[config.mk]
export PLATFORM = ihp-sg13g2
export DESIGN_NAME = fft_bitrev_stream_buffer
export DESIGN_NICKNAME = d
export VERILOG_FILES = /design/src/rtl/fft_bitrev_stream_buffer.sv
export SDC_FILE = /design/constraint.sdc
export NUM_CORES = 1
export LEC_CHECK = 0
export BUFFER_PORTS_ARGS = -buffer_cell sg13g2_buf_2
export CORE_UTILIZATION = 28
export DETAILED_ROUTE_END_ITERATION = 6
export GPL_TIMING_DRIVEN = 0
export PLACE_DENSITY = 0.43
export RECOVER_POWER = 50
export SLEW_MARGIN = 10
export SYNTH_ARGS = -nofsm -noshare
export SYNTH_HDL_FRONTEND = slang
export SYNTH_SLANG_ARGS = --single-unit
[constraint.sdc]
create_clock -name clk_i -period 5.6 [get_ports clk_i]
set_clock_uncertainty 0.15 [all_clocks]
set_input_delay 0.56 -clock clk_i [delete_from_list [all_inputs] [get_ports clk_i]]
set_output_delay 0.56 -clock clk_i [all_outputs]
set_load 0.05 [all_outputs]
[src/rtl/fft_bitrev_stream_buffer.sv]
// Ping-pong sample reorder buffer ahead of the FFT core: frames are written in
// natural order into one bank while the other bank drains in bit-reversed (or natural) order.
module fft_bitrev_stream_buffer #(
  parameter int SAMPLES = 8,
  parameter int WIDTH   = 16
) (
  input  logic             clk_i,
  input  logic             rst_i,
  input  logic [WIDTH-1:0] in_data_i,
  input  logic             in_valid_i,
  output logic             in_ready_o,
  input  logic             bitrev_en_i,
  output logic [WIDTH-1:0] out_data_o,
  output logic             out_valid_o,
  input  logic             out_ready_i,
  output logic             out_first_o,
  output logic             out_last_o
);

  localparam int IDXW = $clog2(SAMPLES);
  localparam logic [IDXW-1:0] LAST_IDX = IDXW'(SAMPLES - 1);

  localparam logic [1:0] ST_EMPTY    = 2'd0;
  localparam logic [1:0] ST_FILLING  = 2'd1;
  localparam logic [1:0] ST_FULL     = 2'd2;
  localparam logic [1:0] ST_DRAINING = 2'd3;

  logic [WIDTH-1:0] mem_q [2][SAMPLES];
  logic [1:0]       st_q [2];
  logic [1:0]       st_d [2];
  logic [1:0]       mode_q, mode_d;
  logic             wr_bank_q, wr_bank_d;
  logic             rd_bank_q, rd_bank_d;
  logic [IDXW-1:0]  wr_cnt_q, wr_cnt_d;
  logic [IDXW-1:0]  rd_cnt_q, rd_cnt_d;
  logic [WIDTH-1:0] last_q, last_d;

  logic             wr_fire, rd_fire;
  logic [IDXW-1:0]  rd_addr;
  logic [WIDTH-1:0] rd_word;

  function automatic logic [IDXW-1:0] bitrev(input logic [IDXW-1:0] v);
    logic [IDXW-1:0] r;
    for (int i = 0; i < IDXW; i++) r[i] = v[IDXW-1-i];
    return r;
  endfunction

  assign in_ready_o  = (st_q[wr_bank_q] == ST_EMPTY) || (st_q[wr_bank_q] == ST_FILLING);
  assign out_valid_o = (st_q[rd_bank_q] == ST_FULL) || (st_q[rd_bank_q] == ST_DRAINING);
  assign wr_fire     = in_valid_i && in_ready_o;
  assign rd_fire     = out_valid_o && out_ready_i;

  assign rd_addr     = mode_q[rd_bank_q] ? bitrev(rd_cnt_q) : rd_cnt_q;
  assign rd_word     = mem_q[rd_bank_q][rd_addr];

  // Combinational read mux; when idle, present the last sample handed out.
  assign out_data_o  = out_valid_o ? rd_word : last_q;
  assign out_first_o = out_valid_o && (rd_cnt_q == '0);
  assign out_last_o  = out_valid_o && (rd_cnt_q == LAST_IDX);

  always_comb begin
    st_d      = st_q;
    mode_d    = mode_q;
    wr_bank_d = wr_bank_q;
    rd_bank_d = rd_bank_q;
    wr_cnt_d  = wr_cnt_q;
    rd_cnt_d  = rd_cnt_q;
    last_d    = last_q;

    // Write and read always target different banks, so both updates can apply.
    if (wr_fire) begin
      if (wr_cnt_q == '0) begin
        st_d[wr_bank_q]   = ST_FILLING;
        mode_d[wr_bank_q] = bitrev_en_i;
      end
      if (wr_cnt_q == LAST_IDX) begin
        st_d[wr_bank_q] = ST_FULL;
        wr_cnt_d        = '0;
        wr_bank_d       = ~wr_bank_q;
      end else begin
        wr_cnt_d = wr_cnt_q + IDXW'(1);
      end
    end

    if (rd_fire) begin
      last_d = rd_word;
      if (rd_cnt_q == LAST_IDX) begin
        st_d[rd_bank_q] = ST_EMPTY;
        rd_cnt_d        = '0;
        rd_bank_d       = ~rd_bank_q;
      end else begin
        st_d[rd_bank_q] = ST_DRAINING;
        rd_cnt_d        = rd_cnt_q + IDXW'(1);
      end
    end
  end

  always_ff @(posedge clk_i or posedge rst_i) begin
    if (rst_i) begin
      st_q[0]   <= ST_EMPTY;
      st_q[1]   <= ST_EMPTY;
      mode_q    <= '0;
      wr_bank_q <= 1'b0;
      rd_bank_q <= 1'b0;
      wr_cnt_q  <= '0;
      rd_cnt_q  <= '0;
      last_q    <= '0;
    end else begin
      st_q[0]   <= st_d[0];
      st_q[1]   <= st_d[1];
      mode_q    <= mode_d;
      wr_bank_q <= wr_bank_d;
      rd_bank_q <= rd_bank_d;
      wr_cnt_q  <= wr_cnt_d;
      rd_cnt_q  <= rd_cnt_d;
      last_q    <= last_d;
    end
  end

  always_ff @(posedge clk_i or posedge rst_i) begin
    if (rst_i) begin
      for (int b = 0; b < 2; b++)
        for (int s = 0; s < SAMPLES; s++)
          mem_q[b][s] <= '0;
    end else if (wr_fire) begin
      mem_q[wr_bank_q][wr_cnt_q] <= in_data_i;
    end
  end

endmodule

### Word level (Yosys, flattened, before mapping)

Index checks and enable logic that the tools add are counted.

* bits in registers: 286
* output and inout port bits: 20
* input bits: 21
* logic and storage cells: 108

* magnitude comparators: 10
* bitwise logic cells: 15
* eq/ne operators: 5
* mux-type cells: 36
* reduce and logical (&&, ||, !) cells: 16
* add/sub/neg operators: 2

Operator list (number)
* $mux W128: 4
* $bwmux W256: 1
* $demux W128 S1: 1
* $mux W16: 4
* $bmux W16 S3: 1
* $demux W16 S3: 1
* $mux W4: 6
* $mux W2: 8
* $mux W3: 3
* $ge A4 B4 Y1 const B: 2
* $logic_and A1 B1 Y1: 8
* $not A3 Y4: 2
* $add A3 B1 Y3 const B: 2
* $eq A3 B3 Y1 const B: 2
* $logic_not A3 Y1: 2
* $reduce_and A2 Y1: 3
* $and A2 B2 Y2: 2
* $and A4 B4 Y4: 1
* $demux W2 S1: 2
* $eq A2 B2 Y1 const B: 2
* $ge A2 B2 Y1 const B: 2
* $lt A1 B2 Y1 const B: 2
* $lt A2 B1 Y1 const B: 2
* $lt A4 B1 Y1 const B: 1
* 13 further kinds: 20

### Longest topological paths before layout

Gate-level depths: netlist of run 1.

* word-level depth: 15
* gate-level depth with buffers: 11
* gate-level depth less buffers: 6

### Least setup slack after synthesis of run 1

Ideal clock, no wire load.

* kind: register to output
* start: register rd_bank_q
* end: output port out_data_o[2]
* path buffers: 5
* setup slack: 3230 ps
* arrival time: 1660 ps
* required time: 4890 ps
* cell stages (with the launch flop): 12
* cells stage by stage: dfrbpq_1 > buf_8 > mux2_1 > buf_4 > mux2_1 > buf_4 > buf_16 > buf_16 > nor2b_1 > nor3_2 > a22oi_1 > a221oi_1

* cells in the longest elaborated chain, start to end: 8
* elaborated cells on any way between the ends: 18
* those cells by class: eq/ne: 2; mux: 13; bitwise: 2; reduce/logical: 1

Ends and longest elaborated chain
* from (decl): RTL line 33 `logic rd_bank_q, rd_bank_d;`
* from (signal assigned): RTL line 113 `rd_bank_q <= rd_bank_d;`
* $not A1 Y2 (not written as such) / $mux W1 (equally long branches): RTL line 49, 54, 53
* $mux W128 (not written as such) / $mux W1 (equally long branches): RTL line 54, 53
* $mux W128 (not written as such) / $mux W3 (equally long branches): RTL line 54, 53
* $mux W128 (not written as such) / $not A3 Y4 (equally long branches): RTL line 54 `assign rd_word = mem_q[rd_bank_q][rd_addr];`
* $bmux W16 S3: RTL line 54
* $mux W16 (not written as such) (2 in series): RTL line 54
* $mux W16 *: RTL line 57 `assign out_data_o = out_valid_o ? rd_word : last_q;`
* to (decl): RTL line 13 `output logic [WIDTH-1:0] out_data_o,`

Every way passes the cells marked *; elsewhere a longest branch is shown, timed or not. The select of a mux whose other input is x is not followed.

### Final worst setup path of run 1

* start: register rd_cnt_q[2]
* end: output port out_data_o[12]

* cells in the longest elaborated chain, start to end: 6

Ends and longest elaborated chain
* from (decl): RTL line 35 `logic [IDXW-1:0] rd_cnt_q, rd_cnt_d;`
* from (signal assigned): RTL line 115 `rd_cnt_q <= rd_cnt_d;`
* $mux W3: RTL line 53 `assign rd_addr = mode_q[rd_bank_q] ? bitrev(rd_cnt_q) : rd_cnt_q;`
* $not A3 Y4 (not written as such): RTL line 54
* $bmux W16 S3: RTL line 54
* $mux W16 (not written as such) (2 in series): RTL line 54
* $mux W16: RTL line 57

No other way between the ends. The select of a mux whose other input is x is not followed.

==> impl_metrics.py, run 1 <==
metrics = {
    "sta": {
        "fin_tns_setup_ns": 0,
        "whs_ns": 0.1521,
        "rsz0062_at_grt": "false",
        "fmax_mhz": 282.9,
        "hold_violations": 0,
        "slew-limit-headroom": 0.8081,
        "worst_pin_slew_ns": 0.4812,
        "drv_fanout": 0,
        "setup_violations": 0,
        "drv_slew": 0,
        "min_period_ns": 3.535,
        "finalCritPeriodShare": 0.6312,
    },
    "worst_setup_path": {
        "cp-end-kind": "primary output",
        "worstSetupEndpoint": "out_data_o[12]",
        "path_depth": 14,
        "worstPathArrival_ns": 2.82,
        "r2r_start": "rd_cnt_q[2]$_DFFE_PP0P_",
        "path_cells": "buf_2 > buf_1 > nor2b_1 > mux2_1 > buf_4 > buf_8 > buf_1 > buf_8 > buf_1 > a22oi_1 > a22oi_1 > mux2_1 > mux2_1 > buf_2",
        "critPathTopFamily": "buffers and inverters",
        "slowest_stage": "buf_1",
        "cpPeakStageDelay_ns": 0.33,
        "critPathKind": "reg2out",
        "r2r_cells": 13,
        "cp-start-kind": "register",
        "cp_max_fo": 8,
        "r2r_setup_slack_ns": 2.92,
        "crit_buf_inv": 8,
        "startpoint": "rd_cnt_q[2]$_DFFE_PP0P_",
        "regToRegEndpoint": "last_q[12]$_DFFE_PP0P_",
        "cp.required_ns": 4.89,
    },
    "die": {
        "die_area_sq_um": 106300,
        "row_count": 76,
        "boundaryPins": 41,
        "fp.dieH_um": 326.1,
        "initial_core_util": 0.2844,
        "core_area_sq_um": 83430,
        "tap_cells": 0,
        "die_w_um": 326.1,
    },
    "power": {
        "p_leak_nw": 3713,
        "irDropWorstVdd_v": 0.004261,
        "p_per_area_nw_per_um2": 319.9,
    },
    "detailed_routing": {
        "drt_first_pass_iters": 4,
        "wl_mm": 64.55,
        "postRouteAntennaNets": 0,
        "drtIter0Drc": 444,
        "vias": 8858,
        "routedWlPerCell_um": 52.78,
        "drc_errors": 0,
        "via_per_inst": 7.243,
    },
    "status": {
        "status": "finished clean",
    },
    "grt": {
        "grt_pass1_wl_mm": 89.81,
        "grt_pass1_vias": 9880,
        "antenna_found_initial": 0,
        "grt_overflow": 0,
        "track_usage": 0.07930,
        "grt_max_degree": 9,
    },
    "synthesis": {
        "synthesis.area_sq_um": 23730,
        "syn_avg_cell_area_sq_um": 23.15,
        "synth_cells": 1025,
        "yosysSeqAreaShare": 0.5865,
        "synth_seq_cells": 284,
        "synth_cell_type_count": 27,
        "syn_nets": 1046,
        "ys_warn_count": 1,
    },
    "clock_network": {
        "cts_setup_buffers": 0,
        "htree_levels": 3,
        "root_buffer": "buf_16",
        "clk_path_buf_depth": 3,
        "hold_buffers": 0,
        "cts_resized": 0,
        "path_clk_slew_ns": 0.03,
        "numCtsBuffers": 45,
        "cts_tree": "done",
        "cts.sinks": 284,
        "clk_latency_ns": 0.27,
    },
    "layout": {
        "drive_gt1_frac": 0.08913,
        "antenna-diode-count": 0,
        "fin_nets": 1241,
        "final_cell_mix": "mux2_1 (299), dfrbpq_1 (284), buf_1 (210)",
        "layout_commonest_cell": "mux2_1",
        "fillCellCount": 5231,
        "fin_area_sq_um": 27070,
        "syn2layout_area_growth_pct": 14.09,
        "finalNonFillerCells": 1223,
        "final_util": 0.3245,
    },
    "place": {
        "gp_congestion": 0.4455,
        "io_buffers": 24,
        "dp_hpwl_mm": 48.94,
        "dpl_cell_area_sq_um": 24850,
        "dp_cells": 1173,
    },
    "worst_hold_path": {
        "hold_path.class": "reg2reg",
    },
    "flow_run": {
        "cap_violations": 0,
    },
}
## sequential cells by signal, summed over array words and instances, names as in the netlist
| register | count |
|---|---|
| st_q | 2 |
| mode_q | 2 |
| rd_cnt_q | 3 |
| wr_bank_q | 1 |
| rd_bank_q | 1 |
| wr_cnt_q | 3 |
| last_q | 16 |
| mem_q | 256 |
## layout make-up
cell class                 instances  area (sq um)  share of cell area
inverter                          21         114.3            0.004223
multi-input combinational        601          8580              0.3170
timing repair buffer             148          1116             0.04122
clock inverter                     1         10.89           0.0004022
clock buffer                      49          2223             0.08211
sequential                       284         13910              0.5140
buffer                           119          1112             0.04109
## logic make-up after synthesis
group                  count (synthesis)  synth area share
buffers and inverters                140           0.05201
XOR/XNOR                               6          0.003671
AND/OR/NAND/NOR                      114           0.04122
AO/OA/AOI/OAI                        182           0.08796
multiplexers                         299            0.2287
flip-flops                           284            0.5865
## per-layer routing
| metal | up-vias | wire (um) | global-route usage |
|---|---|---|---|
| Metal1 | 4345 | - | - |
| Metal2 | 4383 | 31250 | 0.1762 |
| Metal3 | 118 | 32010 | 0.1426 |
| Metal4 | 12 | 1220 | 0.0004791 |
| Metal5 | - | 66 | 0.0002572 |
## worst min path at each step
stage	from	to	slack, ns	depth (start not counted)
CTS	mem_q[45]$_DFFE_PP0P_	mem_q[45]$_DFFE_PP0P_	0.16	2
floorplan	wr_cnt_q[1]$_DFFE_PP0P_	wr_cnt_q[1]$_DFFE_PP0P_	0.12	1
finish	wr_cnt_q[1]$_DFFE_PP0P_	wr_cnt_q[1]$_DFFE_PP0P_	0.15	1
detailed placement	mem_q[45]$_DFFE_PP0P_	mem_q[45]$_DFFE_PP0P_	0.15	2
global placement	wr_cnt_q[1]$_DFFE_PP0P_	wr_cnt_q[1]$_DFFE_PP0P_	0.14	1
global route	mem_q[71]$_DFFE_PP0P_	mem_q[71]$_DFFE_PP0P_	0.17	1
## power by group
group          total [mW]  switching (mW)  internal, mW
Clock                1.94           0.659          1.27
Sequential           4.29           0.289          4.00
Combinational        2.43            1.35          1.09
Total                8.66            2.29          6.36
## stage by stage
stage	power, mW	setup WS [ns]
after floorplan	5.860	2.260
after global placement	6.663	0.8461
after detailed placement	6.765	2.306
after CTS	8.693	1.955
after global routing	9.019	1.747
final	8.660	2.065
## worst reg2reg max path, stage delays in order, from the launching register on
cell,delay (ns)
dfrbpq_1,0.18
buf_2,0.09
buf_1,0.14
nor2b_1,0.18
mux2_1,0.17
buf_4,0.11
buf_8,0.08
buf_1,0.29
buf_8,0.18
buf_1,0.33
a22oi_1,0.18
a22oi_1,0.16
mux2_1,0.20
mux2_1,0.13
## Yosys cell counts (all sizes together)
cell	count	share of area
a21o	4	0.0021
a21oi	4	0.0015
a221oi	48	0.029
a22oi	90	0.041
and2	23	0.0088
and3	2	0.0011
buf	119	0.047
dfrbpq	284	0.59
inv	21	0.0048
mux2	299	0.23
nand2	43	0.013
nand2b	9	0.0034
nand3	1	0.00038
nor2	10	0.0031
nor2b	13	0.0050
nor3	5	0.0025
nor4	2	0.00092
o21ai	36	0.014
or2	2	0.00076
or3	4	0.0021
xnor2	2	0.0012
xor2	4	0.0024
No activity file was read; power rests on OpenSTA's default activity.
==> run 2: changes to the inputs <==
--- a/config.mk
+++ b/config.mk
@@ -5,11 +5,12 @@
 export SDC_FILE = /design/constraint.sdc
 export NUM_CORES = 1
 export LEC_CHECK = 0
+export ABC_AREA = 1
 export BUFFER_PORTS_ARGS = -buffer_cell sg13g2_buf_2
 export CORE_UTILIZATION = 28
 export DETAILED_ROUTE_END_ITERATION = 6
 export GPL_TIMING_DRIVEN = 0
-export PLACE_DENSITY = 0.43
+export PLACE_DENSITY = 0.41
 export RECOVER_POWER = 50
 export SLEW_MARGIN = 10
 export SYNTH_ARGS = -nofsm -noshare
==> constraint.sdc (replaced) <==
create_clock -name clk_i -period 3.6 [get_ports clk_i]
set_clock_uncertainty 0.15 [all_clocks]
set_input_delay 0.36 -clock clk_i [delete_from_list [all_inputs] [get_ports clk_i]]
set_output_delay 0.36 -clock clk_i [all_outputs]
set_load 0.05 [all_outputs]
==> impl_metrics.py, run 2 <==
metrics = {
    "status": {
        "status": "finished clean",
    },
    "detailed_routing": {
        "wl_mm": 86.82,
        "drtIter0Drc": 874,
        "routedWlPerCell_um": 45.32,
        "postRouteAntennaNets": 0,
        "drc_errors": 0,
        "drt_first_pass_iters": 5,
        "vias": 12630,
        "via_per_inst": 6.591,
    },
    "synthesis": {
        "ys.flop_type": "dfrbpq_1",
        "synth_top_cell_area_share": 0.5364,
        "syn_avg_cell_area_sq_um": 15.66,
        "ys_warn_count": 1,
        "yosysSeqAreaShare": 0.5364,
        "synth_top_area_cell": "dfrbpq_1",
        "synth_cells": 1656,
        "syn_nets": 1677,
        "synth_area_leaders": "dfrbpq_1 (54%), nand2_1 (14%), o21ai_1 (9.1%), nand3_1 (8.6%), nand2b_1 (2.8%)",
        "synth_mux_area_frac": 0,
        "synth.most_common_cell": "nand2_1",
        "synth_cell_type_count": 22,
        "synth_seq_cells": 284,
        "synthesis.area_sq_um": 25940,
        "synthTopCellsByCount": "nand2_1 (513), dfrbpq_1 (284), o21ai_1 (261)",
        "synth_xor_area_frac": 0.002798,
        "synthSimpleGateAreaFrac": 0.2921,
        "synth_comb_area_leader": "simple AND/OR/NAND/NOR gates",
        "synth_compound_area_frac": 0.09247,
    },
    "layout": {
        "layout_commonest_cell": "nand2_1",
        "antenna-diode-count": 0,
        "drive_gt1_frac": 0.1106,
        "syn2layout_area_growth_pct": 14.77,
        "largest_reg_flops": 256,
        "final_util": 0.3240,
        "top_regs": "mem_q: 256 flops, last_q: 16 flops",
        "fillCellCount": 6143,
        "finalNonFillerCells": 1916,
        "final_cell_mix": "nand2_1 (513), dfrbpq_1 (284), o21ai_1 (261)",
        "fin_nets": 1934,
        "top_register": "mem_q",
    },
    "clock_network": {
        "numCtsBuffers": 45,
        "cts_tree": "done",
        "hold_buffers": 0,
        "clk_latency_ns": 0.27,
        "root_buffer": "buf_16",
        "path_clk_slew_ns": 0.03,
        "cts_resized": 2,
        "htree_levels": 3,
        "clk_path_buf_depth": 3,
        "cts.sinks": 284,
        "cts_setup_buffers": 0,
    },
    "sta": {
        "hold_violations": 0,
        "fin_tns_setup_ns": 0,
        "drv_fanout": 0,
        "worst_slack_ns": 0.2709,
        "drv_slew": 0,
        "slew-limit-headroom": 0.7855,
        "finalCritPeriodShare": 0.9247,
        "setup_violations": 0,
        "min_period_ns": 3.329,
        "worst_pin_slew_ns": 0.5378,
        "fmax_mhz": 300.4,
        "rsz0062_at_grt": "false",
    },
    "worst_setup_path": {
        "cp-start-kind": "register",
        "cp.required_ns": 3.09,
        "cpMostUsedCell": "nand2_2",
        "crit_buf_inv": 6,
        "slowest_stage": "buf_1",
        "cpPeakStageDelay_ns": 0.32,
        "regToRegEndpoint": "last_q[4]$_DFFE_PP0P_",
        "r2r_setup_slack_ns": 0.94,
        "r2r_start": "rd_bank_q$_DFFE_PP0P_",
        "path_cells": "buf_16 > nand2_2 > nand2_2 > nand2_2 > nand2_2 > buf_16 > buf_2 > buf_8 > buf_1 > nand3_1 > nand3_1 > nand3_1 > nand2_2 > nand2_1 > nand2_1 > buf_2",
        "r2r_cells": 15,
        "worstPathArrival_ns": 2.82,
        "critPathKind": "reg2out",
        "critPathTopFamily": "simple AND/OR/NAND/NOR gates",
        "cp_max_fo": 8,
        "cp-end-kind": "primary output",
    },
    "place": {
        "gp_congestion": 0.4760,
        "place_ws_ns": 0.2503,
        "io_buffers": 40,
        "dp_hpwl_mm": 67.02,
        "dp_cells": 1866,
    },
    "power": {
        "p_leak_nw": 4024,
        "total_power_mw": 15.77,
        "irDropWorstVdd_v": 0.01299,
        "p_per_area_nw_per_um2": 529.7,
    },
    "grt": {
        "grt_max_degree": 9,
        "grt_overflow": 0,
        "grt_pass1_vias": 13250,
        "antenna_found_initial": 0,
        "grt_pass1_wl_mm": 119.1,
        "track_usage": 0.09722,
    },
    "die": {
        "core_area_sq_um": 91880,
        "row_count": 80,
        "die_area_sq_um": 115200,
        "initial_core_util": 0.2823,
        "die_w_um": 339.4,
        "boundaryPins": 41,
        "tap_cells": 0,
        "fp.dieH_um": 339.4,
    },
    "flow_run": {
        "cap_violations": 0,
    },
    "worst_hold_path": {
        "holdCritStartpoint": "out_ready_i",
        "hold-path-endpoint": "st_q[1]$_DFF_PP0_",
        "hold_depth": 2,
        "hold_path.class": "in2reg",
    },
}
-- run 2: changes by cell type after synthesis, sizes merged, moves of 13 or more --
cell | previous run | this run
inv | 21 | 45
nand3 | 1 | 247
buf | 119 | 138
and2 | 23 | 2
a22oi | 90 | 2
a221oi | 48 | 0
o21ai | 36 | 261
nor2b | 13 | 0
mux2 | 299 | 0
nand2 | 43 | 553
nand2b | 9 | 98
-- run 2: report_power, final --
group          internal (mW)  total (mW)  switching, mW
clock network           1.98        3.04           1.05
registers               6.05        6.48          0.433
logic                   2.30        6.25           3.95
total                   10.3        15.8           5.43
-- run 2: logic make-up (layout without fill, tap and decap cells) --
family | Yosys count | count (layout)
AND/OR/NAND/NOR | 920 | 920
flip-flops | 284 | 284
AO/OA/AOI/OAI | 264 | 264
buffers and inverters | 183 | 443
XOR/XNOR | 5 | 5
-- run 2: worst max path at each step --
stage	from	end	cells after the start
global route	rd_bank_q$_DFFE_PP0P_	out_data_o[5]	16
floorplan	rst_i	last_q[0]$_DFFE_PP0P_	1
CTS	rd_bank_q$_DFFE_PP0P_	out_data_o[5]	16
detailed placement	rd_bank_q$_DFFE_PP0P_	out_data_o[5]	16
finish	rd_bank_q$_DFFE_PP0P_	out_data_o[4]	16
global placement	rst_i	mem_q[136]$_DFFE_PP0P_	2
-- run 2: final cells by class --
cell class              count  area, sq um  share of cell area
flip-flops and latches    284        13910              0.4674
inverters                  45        257.6            0.008655
multi-input cells        1189        10050              0.3375
repair buffers            210         1600             0.05376
clock buffers              49         2223             0.07466
clock inverters             1        10.89           0.0003657
plain buffers             138         1716             0.05766
-- run 2: per-layer routing --
metal	routed length, um	vias up	track usage
Metal1	-	6177	-
Metal4	2432	4	0.002453
Metal5	56	-	0
Metal3	43960	250	0.1763
Metal2	40380	6198	0.2128
-- run 2: worst reg2reg max path: stages, from the launching register on --
cell and delay [ns]:
dfrbpq_1 0.21, buf_16 0.10, nand2_2 0.09, nand2_2 0.09, nand2_2 0.15, nand2_2 0.11
buf_16 0.10, buf_2 0.29, buf_8 0.19, buf_1 0.32, nand3_1 0.16, nand3_1 0.14
nand3_1 0.26, nand2_2 0.09, nand2_1 0.06, nand2_1 0.04
-- run 2: metrics by stage --
stage | hold slack, ns | area, sq um
after CTS | 0.04947 | 29770
after detailed placement | 0.1285 | 27540
after global placement | 0.1247 | 26300
final | 0.1042 | 29770
after floorplan | 0.1155 | 25940
after global routing | 0.05434 | 29770
